File: src/rtl/key_press_classifier.sv
// Synchronises and debounces one active-low push-button, then classifies each press as short/long.
// Optional auto-repeat while a long press is held: define KEY_AUTOREPEAT_EN.
module key_press_classifier #(
   parameter int DEBOUNCE_CYC = 1_000_000,
   parameter int LONG_CYC     = 50_000_000,
   parameter int REPEAT_CYC   = 10_000_000,
   parameter int CNT_W        = 28
) (
   input  logic       FPGA_CLK,
   input  logic       RESET_BUT,
   input  logic       KEY,
   output logic       key_level,
   output logic       short_pulse,
   output logic       long_pulse,
   output logic       repeat_pulse,
   output logic [1:0] fsm_state
);

   typedef enum logic [1:0] {IDLE = 2'd0, PRESSED = 2'd1, HELD = 2'd2} state_t;

   localparam logic [CNT_W-1:0] ONE       = CNT_W'(1);
   localparam logic [CNT_W-1:0] DEB_LAST  = CNT_W'(DEBOUNCE_CYC - 1);
   localparam logic [CNT_W-1:0] HOLD_LAST = CNT_W'(LONG_CYC - 1);

   logic             key_s1, key_s2;
   logic [CNT_W-1:0] deb_cnt;
   state_t           state, state_nxt;
   logic [CNT_W-1:0] hold_cnt, hold_nxt;
   logic             short_nxt, long_nxt;

   always_ff @(posedge FPGA_CLK or negedge RESET_BUT) begin
      if (!RESET_BUT) begin
         key_s1 <= 1'b1;
         key_s2 <= 1'b1;
      end else begin
         key_s1 <= KEY;
         key_s2 <= key_s1;
      end
   end

   // key_level holds the debounced state directly (pressed = 1), so no extra output stage delay.
   always_ff @(posedge FPGA_CLK or negedge RESET_BUT) begin
      if (!RESET_BUT) begin
         deb_cnt   <= '0;
         key_level <= 1'b0;
      end else if (~key_s2 == key_level) begin
         deb_cnt <= '0;
      end else if (deb_cnt >= DEB_LAST) begin
         key_level <= ~key_level;
         deb_cnt   <= '0;
      end else begin
         deb_cnt <= deb_cnt + ONE;
      end
   end

`ifdef KEY_AUTOREPEAT_EN
   localparam logic [CNT_W-1:0] REP_LAST = CNT_W'(REPEAT_CYC - 1);
   logic [CNT_W-1:0] rep_cnt, rep_nxt;
   logic             rep_pulse_nxt;
`endif

   always_comb begin
      state_nxt = state;
      hold_nxt  = hold_cnt;
      short_nxt = 1'b0;
      long_nxt  = 1'b0;
`ifdef KEY_AUTOREPEAT_EN
      rep_nxt       = rep_cnt;
      rep_pulse_nxt = 1'b0;
`endif
      case (state)
         IDLE: begin
            hold_nxt = '0;
            // The rise cycle itself is hold cycle 0, so PRESSED starts at 1.
            if (key_level) begin
               state_nxt = PRESSED;
               hold_nxt  = ONE;
            end
         end
         PRESSED: begin
            if (hold_cnt >= HOLD_LAST) begin
               state_nxt = HELD;
               long_nxt  = 1'b1;
`ifdef KEY_AUTOREPEAT_EN
               rep_nxt   = '0;
`endif
            end else if (!key_level) begin
               state_nxt = IDLE;
               short_nxt = 1'b1;
            end else begin
               hold_nxt = hold_cnt + ONE;
            end
         end
         HELD: begin
            if (!key_level) begin
               state_nxt = IDLE;
            end
`ifdef KEY_AUTOREPEAT_EN
            else if (rep_cnt >= REP_LAST) begin
               rep_pulse_nxt = 1'b1;
               rep_nxt       = '0;
            end else begin
               rep_nxt = rep_cnt + ONE;
            end
`endif
         end
         default: state_nxt = IDLE;
      endcase
   end

   always_ff @(posedge FPGA_CLK or negedge RESET_BUT) begin
      if (!RESET_BUT) begin
         state       <= IDLE;
         hold_cnt    <= '0;
         short_pulse <= 1'b0;
         long_pulse  <= 1'b0;
      end else begin
         state       <= state_nxt;
         hold_cnt    <= hold_nxt;
         short_pulse <= short_nxt;
         long_pulse  <= long_nxt;
      end
   end

`ifdef KEY_AUTOREPEAT_EN
   always_ff @(posedge FPGA_CLK or negedge RESET_BUT) begin
      if (!RESET_BUT) begin
         rep_cnt      <= '0;
         repeat_pulse <= 1'b0;
      end else begin
         rep_cnt      <= rep_nxt;
         repeat_pulse <= rep_pulse_nxt;
      end
   end
`else
   assign repeat_pulse = 1'b0;
`endif

   assign fsm_state = state;

endmodule

File: config.mk
export PLATFORM = asap7
export DESIGN_NAME = key_press_classifier
export DESIGN_NICKNAME = d
export VERILOG_FILES = /design/src/rtl/key_press_classifier.sv
export SDC_FILE = /design/constraint.sdc
export NUM_CORES = 1
export LEC_CHECK = 0
export ABC_AREA = 1
export BUFFER_PORTS_ARGS = -buffer_cell BUFx2_ASAP7_75t_R
export CORE_AREA = 3 3 18.1 14.5
export CORNER = BC
export DETAILED_ROUTE_END_ITERATION = 7
export DIE_AREA = 0 0 21.1 17.5
export GPL_ROUTABILITY_DRIVEN = 0
export PLACE_DENSITY_LB_ADDON = 0.15
export SETUP_SLACK_MARGIN = 20.0
export SLEW_MARGIN = 0
export SYNTH_ARGS = -nofsm -noshare
export SYNTH_HDL_FRONTEND = slang
export SYNTH_SLANG_ARGS = --single-unit
File: constraint.sdc
# times in ps, capacitances in fF
create_clock -name FPGA_CLK -period 316 [get_ports FPGA_CLK]
set_input_delay 31.6 -clock FPGA_CLK [delete_from_list [all_inputs] [get_ports FPGA_CLK]]
set_output_delay 31.6 -clock FPGA_CLK [all_outputs]
set_load 2 [all_outputs]
==> results.py, run 1 <==
metrics = {
    "clock_tree": {
        "cts_root_buffer": "BUFx4",
        "cts.htree.levels": 2,
        "clock_latency_ps": 49,
        "cts-buffers-inserted": 5,
        "clockBufferDepth": 2,
        "clock-sinks": 55,
        "clk_pin_slew_worst_paths_ps": 27,
        "post-cts-setup-buffers": 0,
        "cts_tree": "built",
    },
    "power": {
        "p_int_uw": 198,
        "p_per_area_nw_per_um2": 4990,
        "switchingPower_uw": 121,
        "power_frac_clock_pct": 47.6,
        "p_total_uw": 319,
        "p_leak_uw": 0.0302,
        "vdd.ir_drop.worst_v": 0.00233,
        "share_comb_of_total_power_pct": 6.4,
        "p_seq_share_pct": 46.0,
        "p_sw_share_pct": 37.9,
    },
    "global_routing": {
        "grt_pass1_vias": 3416,
        "grt_pass1_wl_mm": 1.75,
        "grt_max_degree": 42,
        "gr-total-overflow": 0,
        "grt_use_total_pct": 3.65,
    },
    "timing": {
        "whs_ps": 2.40,
        "hold_viol": 0,
        "setup_violations": 0,
        "layout_setup_ws_ps": 63.0,
        "fin_crit_sh_pct": 80.1,
        "fmax_mhz": 3950,
        "fin_crit_ps": 253,
        "finalSetupTns_ps": 0,
        "slew-limit-headroom_pct": 52.3,
        "tightest_slew_ps": 153,
        "slew_viol_final": 0,
        "rsz0062_at_grt": "no",
        "skew_ps": 5.28,
    },
    "detailed_routing": {
        "drtPass1Iterations": 2,
        "drt_iter0_drc": 61,
        "routed_wl_mm": 1.07,
        "dr_wl_m4_um": 63,
        "wire_per_inst_um": 1.84,
        "vias": 3698,
        "ant_nets": 0,
        "avgViaCountPerCell": 6.35,
        "wl_m3_um": 479,
        "route.layer.m2.wl_um": 514,
        "drcViolationCount": 0,
    },
    "setup_path": {
        "ff2ff_setup_slack_ps": 63,
        "path_class": "reg -> reg",
        "crit_arrival_ps": 287,
        "max_stage_delay_ps": 60,
        "cp-start-kind": "register",
        "crit_path_top_delay_cell": "DFFASRHQNx1",
        "crit_path_end": "hold_cnt[13]$_DFFE_PN0P_",
        "cpLargestDelayFamily": "simple AND/OR/NAND/NOR gates",
        "critical_path_depth": 9,
        "r2r_cells": 9,
        "path_cells": "INVx1 > NOR2x1 > OR2x2 > OAI21x1 > OAI21x1 > NAND2x2 > BUFx6f > OAI21x1 > NAND2x1",
        "timing.rr.end": "hold_cnt[13]$_DFFE_PN0P_",
        "critPathMaxFanout": 15,
        "worstPathRequired_ps": 350,
        "cp-startpoint": "hold_cnt[18]$_DFFE_PN0P_",
        "rr_startpoint": "hold_cnt[18]$_DFFE_PN0P_",
        "cpMostUsedCell": "OAI21x1",
        "cp-end-kind": "register",
        "path_buf_inv": 2,
    },
    "die": {
        "fp.dieH_um": 17.5,
        "core_area_um2": 167,
        "dieWidth_um": 21.1,
        "dieArea_um2": 369,
        "start_util_pct": 35.1,
        "row_count": 41,
        "ioPinCount": 9,
    },
    "synthesis": {
        "syn_area_per_cell_um2": 0.134,
        "ys_ff_latch": 55,
        "synth_warnings": 1,
        "synth_cell_types": 29,
        "synthesis.area_um2": 58.5,
        "yosysSeqAreaShare_pct": 35.6,
        "synth_cells": 438,
    },
    "final_layout": {
        "final_nets": 502,
        "area_growth_pct": 9.49,
        "multi_input_area_um2": 33.1,
        "nFillCells": 836,
        "antennaDiodeCount": 0,
        "final_layout_size_suffix_gt1_share_pct": 13.2,
        "regArea_um2": 20.8,
        "design_area_um2": 64.1,
    },
    "status": {
        "status": "finished, final reports clean",
    },
    "flow_run": {
        "maxCapViolations": 0,
    },
    "placement": {
        "io_buffers": 7,
        "preCtsSetupSlack_ps": 69.8,
        "dpl-instance-area_um2": 62.7,
        "hpwlAfterDp_um": 756,
    },
    "worst_hold_path": {
        "hold_path.class": "in -> reg",
    },
}
-- layout by cell type, fill, tap and decap left out, drive strengths merged --
cell	synthesis	layout
AND2	13	13
AND3	22	22
AO21	3	3
AOI21	17	17
AOI211	1	1
BUF	16	21
CKINVDC	0	2
DFFASRHQN	55	55
INV	60	61
NAND2	81	81
NAND3	36	36
NOR2	65	65
NOR3	8	8
OA21	5	5
OAI21	38	38
OR2	2	2
OR4	4	4
TIEHI	1	55
TIELO	1	1
XNOR2	4	4
XOR2	6	6
-- how the worst min path moves through the flow --
stage                     startpoint               end  slack, ps  cells past startpoint
global route                     KEY  key_s1$_DFF_PN1_        0.9                      3
floorplan                  RESET_BUT  key_s1$_DFF_PN1_          6                      0
finish                           KEY  key_s1$_DFF_PN1_          2                      3
CTS                              KEY  key_s1$_DFF_PN1_          1                      3
global placement    key_s1$_DFF_PN1_  key_s2$_DFF_PN1_         31                      1
detailed placement  key_s1$_DFF_PN1_  key_s2$_DFF_PN1_         31                      1
-- metrics by stage --
stage	instances	utilization, %
2_1_floorplan	492	-
3_3_place_gp	572	37.6
3_5_place_dp	572	37.6
4_1_cts	582	38.4
5_1_grt	582	38.4
6_report	582	38.4
-- routing by layer --
layer | global-route usage (%) | share of wire, % | vias to the layer above
M5 | 0.812 | 1.3 | 2
M2 | 9.34 | 48 | 2128
M1 | - | - | 1440
M4 | 1.07 | 5.9 | 12
M6 | 0 | 0 | 0
M3 | 6.54 | 45 | 116
M7 | 0 | 0 | -
-- state kept, by name, indices dropped and copies added (netlist names) --
name         flops
deb_cnt         20
fsm_state        2
hold_cnt        28
key_level        1
key_s1           1
key_s2           1
long_pulse       1
short_pulse      1
-- layout make-up --
class | count | share of cell area, %
clock buffer | 5 | 0.797
clock inverter | 3 | 1.16
inverter | 60 | 4.14
multi-input combinational | 305 | 51.7
sequential | 55 | 32.5
tap | 82 | 3.73
tie | 56 | 3.82
timing repair buffer | 16 | 2.07
-- worst min-delay path, cell delays in order --
cell and delay, ps:
BUFx2 11, BUFx2 12, BUFx2 12
-- cell families after synthesis --
group / count (synthesis) / share of synthesized area [%]
xor gates and xnor gates: 10 / 2.74
AOI/OAI and AO/OA: 64 / 12.6
DFF: 55 / 35.6
buffers and inverters: 76 / 7.58
and+or+nand+nor: 231 / 41.3
other: 2 / 0.150
-- synth_stat cells, drive strengths merged --
master	n	share of area [%]
NAND2	81	13
NOR2	65	10
INV	60	4.5
DFFASRHQN	55	36
OAI21	38	7.6
NAND3	36	9.9
AND3	22	3.5
AOI21	17	3.4
BUF	16	3.0
AND2	13	2.0
NOR3	8	2.2
XOR2	6	1.6
OA21	5	0.87
OR4	4	0.70
XNOR2	4	1.1
AO21	3	0.45
OR2	2	0.30
AOI211	1	0.30
TIEHI	1	0.075
TIELO	1	0.075
-- power groups by stage --
stage          logic, µW  registers [µW]  clock network (µW)
2_1_floorplan       14.3             152                   0
4_1_cts             20.6             147                 157
3_3_place_gp        19.9             152                   0
6_report            20.3             147                 152
3_5_place_dp        19.9             152                   0
5_1_grt             22.2             147                 165
-- what timing repair did --
action                                 CTS  global route
hold buffers                             2             0
endpoints found under the hold margin    1             0
resized for setup                        0             0
Note: power is estimated with default switching activity, not from simulation.
==> inputs of run 2 (changes only) <==
==> constraint.sdc (replaced) <==
# times in ps, capacitances in fF
create_clock -name FPGA_CLK -period 260 [get_ports FPGA_CLK]
set_input_delay 26 -clock FPGA_CLK [delete_from_list [all_inputs] [get_ports FPGA_CLK]]
set_output_delay 26 -clock FPGA_CLK [all_outputs]
set_load 2 [all_outputs]
==> run 2 against run 1 <==
  * The flow now finishes with violations (hold timing)
  * Global-route usage down 0.086 points
  * Design area rose by 2.7%
  * Count of clock-buffer cells in the layout is the same
  * Total power grew 21%
  * Combinational power increased by 40%
  * Register-to-register slack got worse by 33 ps
  * Setup slack worse by 33 ps
  * Core utilization grew 1.0 points
  * Worst hold slack worse by 4.5 ps
  * Critical path depth unchanged
  * Critical endpoint is now hold_cnt[10]$_DFFE_PN0P_
  * Largest cell class unchanged
==> results.py, run 2 (synthesized netlist as in run 1, its figures left out) <==
metrics = {
    "status": {
        "status": "finished with violations",
        "violations": "hold timing",
    },
    "final_layout": {
        "regMostFlops": "hold_cnt",
        "layout_commonest_cell": "NAND2x1",
        "regArea_um2": 20.8,
        "largest_reg_flops": 28,
        "design_area_um2": 65.8,
        "nFillCells": 861,
        "multi_input_area_um2": 33.1,
        "final_nets": 523,
        "antennaDiodeCount": 0,
        "final_layout_size_suffix_gt1_share_pct": 16.7,
        "layout_common_cells": "77 x NAND2x1, 60 x NOR2x1, 58 x INVx1",
        "fin_util_pct": 39.5,
        "area_growth_pct": 12.5,
    },
    "timing": {
        "setup_violations": 0,
        "layout_setup_ws_ps": 30.1,
        "slew_viol_final": 0,
        "finalSetupTns_ps": 0,
        "skew_ps": 6.29,
        "slew-limit-headroom_pct": 67.6,
        "whs_ps": -2.05,
        "fin_crit_sh_pct": 88.4,
        "hold_viol": 1,
        "tightest_slew_ps": 104,
        "fin_crit_ps": 230,
        "rsz0062_at_grt": "no",
        "fmax_mhz": 4350,
    },
    "worst_hold_path": {
        "hold_path.class": "in -> async",
    },
    "detailed_routing": {
        "dr_wl_m4_um": 58,
        "vias": 3825,
        "wl_m3_um": 472,
        "drt_iter0_drc": 91,
        "avgViaCountPerCell": 6.34,
        "wire_per_inst_um": 1.78,
        "routed_wl_mm": 1.07,
        "drcViolationCount": 0,
        "route.layer.m2.wl_um": 533,
        "drtPass1Iterations": 2,
        "ant_nets": 0,
    },
    "setup_path": {
        "cp-end-kind": "register",
        "cpMostUsedCell": "AOI21x1",
        "cp-start-kind": "register",
        "crit_arrival_ps": 263,
        "critPathMaxFanout": 15,
        "path_class": "reg -> reg",
        "worstPathRequired_ps": 293,
        "max_stage_delay_ps": 54,
        "path_cells": "NOR2x2 > NAND2x2 > NOR2x1 > AOI21x1 > OAI21x1 > AOI21x1 > BUFx4f > NAND3x1 > NAND2x1",
        "crit_path_top_delay_cell": "DFFASRHQNx1",
    },
    "clock_tree": {
        "clock_latency_ps": 49,
        "cts_tree": "built",
        "cts-buffers-inserted": 5,
        "clk_pin_slew_worst_paths_ps": 26,
        "cts.htree.levels": 2,
        "clockBufferDepth": 2,
        "cts_root_buffer": "BUFx4",
        "clock-sinks": 55,
    },
    "power": {
        "p_per_area_nw_per_um2": 5860,
        "vdd.ir_drop.worst_v": 0.00255,
        "p_leak_uw": 0.0325,
    },
    "die": {
        "ioPinCount": 9,
        "dieArea_um2": 369,
        "core_area_um2": 167,
        "fp.dieH_um": 17.5,
        "dieWidth_um": 21.1,
        "row_count": 41,
        "start_util_pct": 35.1,
    },
    "global_routing": {
        "grt_use_total_pct": 3.57,
        "grt_max_degree": 27,
        "grt_pass1_vias": 3459,
        "gr-total-overflow": 0,
        "grt_pass1_wl_mm": 1.74,
    },
    "flow_run": {
        "maxCapViolations": 0,
    },
    "placement": {
        "preCtsSetupSlack_ps": 24.2,
        "hpwlAfterDp_um": 803,
        "io_buffers": 7,
        "dpl-instance-area_um2": 63.5,
    },
}
-- run 2: changes by cell type in the layout (fill, tap and decap cells not counted) --
cell,previous run,this run
BUFx6f,1,3
BUFx3,6,22
INVx3,0,1
CKINVDCx6p67,0,1
BUFx4f,0,1
CKINVDCx5p33,1,0
CKINVDCx8,1,0
BUFx2,9,11
-- run 2: metal layers --
metal	part of all wire, %	GRT usage, %
M2	50	9.31
M3	44	6.29
M4	5.4	1.12
M5	0.84	0.617
M6	0	0
M7	0	0
-- run 2: metrics by stage --
stage / hold WS (ps) / total power [µW] / cells
floorplan: 0.208 / 202 / 492
global placement: 27.5 / 209 / 581
detailed placement: 27.4 / 209 / 581
CTS: 3.65 / 388 / 593
finish: -2.05 / 386 / 603
global route: 2.56 / 403 / 603
-- run 2: path summary, 6_finish.rpt --
| kind | slack [ps] | to | cells after the start | from |
|---|---|---|---|---|
| min in group FPGA_CLK | 8 | key_s1$_DFF_PN1_ | 4 | KEY |
| worst max register to register | 30 | hold_cnt[10]$_DFFE_PN0P_ | 9 | hold_cnt[1]$_DFFE_PN0P_ |
| worst min-delay path | -2 | deb_cnt[3]$_DFF_PN0_ | 2 | RESET_BUT |
| worst min register to register | 32 | key_s2$_DFF_PN1_ | 1 | key_s1$_DFF_PN1_ |
| worst max-delay path | 30 | hold_cnt[10]$_DFFE_PN0P_ | 9 | hold_cnt[1]$_DFFE_PN0P_ |
| max in group asynchronous | 202 | hold_cnt[24]$_DFFE_PN0P_ | 3 | RESET_BUT |
-- run 2: timing repair --
item                                    4_1_cts  5_1_grt
hold buffers                                  4        0
pin swaps                                     1        2
endpoints found under the setup margin        1       30
setup buffers                                 0       10
endpoints found under the hold margin        23        0
gates resized for setup                       0        1
-- run 2: final cells by class --
| type | count | area share, % |
|---|---|---|
| multi-input combinational | 305 | 50.4 |
| sequential | 55 | 31.7 |
| timing repair buffer | 37 | 4.99 |
| inverter | 60 | 4.03 |
| tie | 56 | 3.72 |
| tap | 82 | 3.63 |
| clock inverter | 3 | 0.798 |
| clock buffer | 5 | 0.776 |
-- run 2: power breakdown --
part	leakage (µW)	total (µW)	switching [µW]	internal, µW
sequential	0.00552	179	1.62	177
combinational	0.0264	28.4	21.0	7.36
clock	0.000627	179	121	57.3
-- run 2: worst max-delay path, delay by kind of cell (launching register included) --
family	cells	cell delay (ps)
AO/OA/AOI/OAI	3	44
buffers and inverters	1	24
AND/OR/NAND/NOR	5	77
flip-flops	1	54
==> inputs of run 3 (changes only) <==
--- a/config.mk
+++ b/config.mk
@@ -12,6 +12,7 @@
 export DETAILED_ROUTE_END_ITERATION = 7
 export DIE_AREA = 0 0 21.1 17.5
 export GPL_ROUTABILITY_DRIVEN = 0
+export GPL_TIMING_DRIVEN = 0
 export PLACE_DENSITY_LB_ADDON = 0.15
 export SETUP_SLACK_MARGIN = 20.0
 export SLEW_MARGIN = 0
==> run 3 against run 2 <==
  * The flow now finishes without violations
  * Sequential share of layout area is 0.20 points lower
  * Critical path depth is 1 higher
  * Core utilization is 0.25 points higher
  * First-iteration DRC count is 40% lower
  * Design area is 0.64% higher
  * Via count is 3.2% lower
  * Total power is 4.7% higher
  * Setup slack better by 0.60 ps
  * Clock power is 9% higher
  * Register-to-register slack hardly changed
  * Highest routed layer unchanged
==> results.py, run 3 (synthesized netlist as in run 1, its figures left out) <==
metrics = {
    "clock_tree": {
        "cts_root_buffer": "BUFx4",
        "clock-sinks": 55,
        "clk_pin_slew_worst_paths_ps": 25,
        "cts_tree": "built",
        "cts-buffers-inserted": 5,
        "clockBufferDepth": 2,
        "clock_latency_ps": 48,
        "cts.htree.levels": 2,
    },
    "final_layout": {
        "layout_commonest_cell": "NAND2x1",
        "regMostFlops": "hold_cnt",
        "nFillCells": 868,
        "final_layout_size_suffix_gt1_share_pct": 16.9,
        "antennaDiodeCount": 0,
        "area_growth_pct": 13.2,
        "layout_common_cells": "77 x NAND2x1, 60 x NOR2x1, 57 x INVx1",
        "final_nets": 523,
        "largest_reg_flops": 28,
        "fin_util_pct": 39.7,
    },
    "die": {
        "core_area_um2": 167,
        "row_count": 41,
        "fp.dieH_um": 17.5,
        "ioPinCount": 9,
        "dieArea_um2": 369,
        "start_util_pct": 35.1,
        "dieWidth_um": 21.1,
    },
    "power": {
        "p_per_area_nw_per_um2": 6100,
        "vdd.ir_drop.worst_v": 0.00372,
        "p_leak_uw": 0.0332,
    },
    "timing": {
        "fin_crit_sh_pct": 88.2,
        "slew_viol_final": 0,
        "finalSetupTns_ps": 0,
        "rsz0062_at_grt": "no",
        "slew-limit-headroom_pct": 33.4,
        "fin_crit_ps": 229,
        "whs_ps": 10.9,
        "hold_viol": 0,
        "setup_violations": 0,
        "skew_ps": 4.54,
        "fmax_mhz": 4360,
        "tightest_slew_ps": 213,
    },
    "placement": {
        "io_buffers": 7,
        "hpwlAfterDp_um": 814,
    },
    "flow_run": {
        "maxCapViolations": 0,
    },
    "setup_path": {
        "path_cells": "NOR2x2 > NAND2x2 > NOR2x1 > AOI21x1 > OAI21x1 > AOI21x1 > BUFx4f > BUFx6f > NAND3x1 > NAND2x1",
        "cpMostUsedCell": "AOI21x1",
        "r2r_cells": 10,
        "crit_path_top_delay_cell": "DFFASRHQNx1",
        "ff2ff_setup_slack_ps": 31,
        "path_buf_inv": 2,
        "crit_arrival_ps": 263,
        "cp-start-kind": "register",
        "worstPathRequired_ps": 294,
        "cpLargestDelayFamily": "simple AND/OR/NAND/NOR gates",
        "timing.rr.end": "hold_cnt[15]$_DFFE_PN0P_",
        "max_stage_delay_ps": 56,
        "cp-end-kind": "register",
        "critPathMaxFanout": 10,
        "path_class": "reg -> reg",
        "rr_startpoint": "hold_cnt[0]$_DFFE_PN0P_",
    },
    "detailed_routing": {
        "wire_per_inst_um": 1.83,
        "drtPass1Iterations": 3,
        "routed_wl_mm": 1.10,
        "avgViaCountPerCell": 6.14,
        "drcViolationCount": 0,
        "vias": 3703,
        "ant_nets": 0,
        "drt_iter0_drc": 55,
    },
    "global_routing": {
        "gr-total-overflow": 0,
        "grt_pass1_vias": 3437,
        "grt_pass1_wl_mm": 1.78,
        "grt_use_total_pct": 3.71,
        "grt_max_degree": 56,
    },
    "worst_hold_path": {
        "hold_end": "key_s1$_DFF_PN1_",
        "whs_path_depth": 4,
        "hold_path.class": "in -> reg",
        "hold_start": "KEY",
    },
    "status": {
        "status": "finished, final reports clean",
    },
}
## run 3: changes by cell type in the layout (fill, tap and decap cells not counted), moves of 2 or more
cell	before	now
BUFx3	22	12
BUFx2	11	16
BUFx5	0	2
BUFx6f	3	5
## run 3: cell type report
class,count,area (µm²),share of cell area [%]
Clock buffer,6,0.744,1.12
Multi-Input combinational cell,305,33.1,50.0
Inverter,60,2.67,4.03
Timing Repair Buffer,21,1.75,2.64
Clock inverter,2,0.423,0.638
Tie cell,56,2.45,3.70
Tap cell,82,2.39,3.61
Sequential cell,55,20.8,31.5
Buffer,16,1.81,2.73
## run 3: tightest hold or removal path: stages
cell and delay (ps):
BUFx2 10, BUFx2 12, BUFx2 12, BUFx2 12
## run 3: timing repair
| item | 4_1_cts | 5_1_grt |
|---|---|---|
| hold buffers | 3 | 0 |
| endpoints found under the hold margin | 1 | 0 |
| endpoints found under the setup margin | 25 | 30 |
| pin swaps | 2 | 3 |
| gates resized for setup | 0 | 2 |
| setup buffers | 4 | 7 |
## run 3: report_power, final
part | internal [µW] | switching [µW] | leakage (µW)
clock | 79.9 | 117 | 0.000784
combinational | 7.67 | 21.3 | 0.0269
sequential | 177 | 1.47 | 0.00552
total | 265 | 139 | 0.0332
## run 3: metal layers
metal / vias to the layer above / global-route usage, % / wire length [µm]
M7: - / 0 / 0
M5: 0 / 0.779 / 13
M4: 11 / 1.01 / 44
M3: 86 / 6.42 / 484
M1: 1482 / - / -
M6: 0 / 0 / 0
M2: 2124 / 9.82 / 561
## run 3: worst max-delay path by stage
stage | startpoint | to | cells after the start
floorplan | deb_cnt[0]$_DFF_PN0_ | deb_cnt[19]$_DFF_PN0_ | 9
finish | hold_cnt[0]$_DFFE_PN0P_ | hold_cnt[15]$_DFFE_PN0P_ | 10
detailed placement | hold_cnt[17]$_DFFE_PN0P_ | hold_cnt[19]$_DFFE_PN0P_ | 9
CTS | hold_cnt[0]$_DFFE_PN0P_ | hold_cnt[15]$_DFFE_PN0P_ | 10
global placement | hold_cnt[17]$_DFFE_PN0P_ | hold_cnt[19]$_DFFE_PN0P_ | 9
global route | hold_cnt[0]$_DFFE_PN0P_ | hold_cnt[17]$_DFFE_PN0P_ | 10
## run 3: metrics by stage
step	cell area [µm²]	worst slack, ps	total power (µW)	cells
floorplan	60.9	42.1	202	492
global placement	63.8	18.7	210	581
detailed placement	63.8	18.3	210	581
CTS	65.5	22.3	408	596
global route	66.2	21.6	422	603
finish	66.2	30.7	404	603
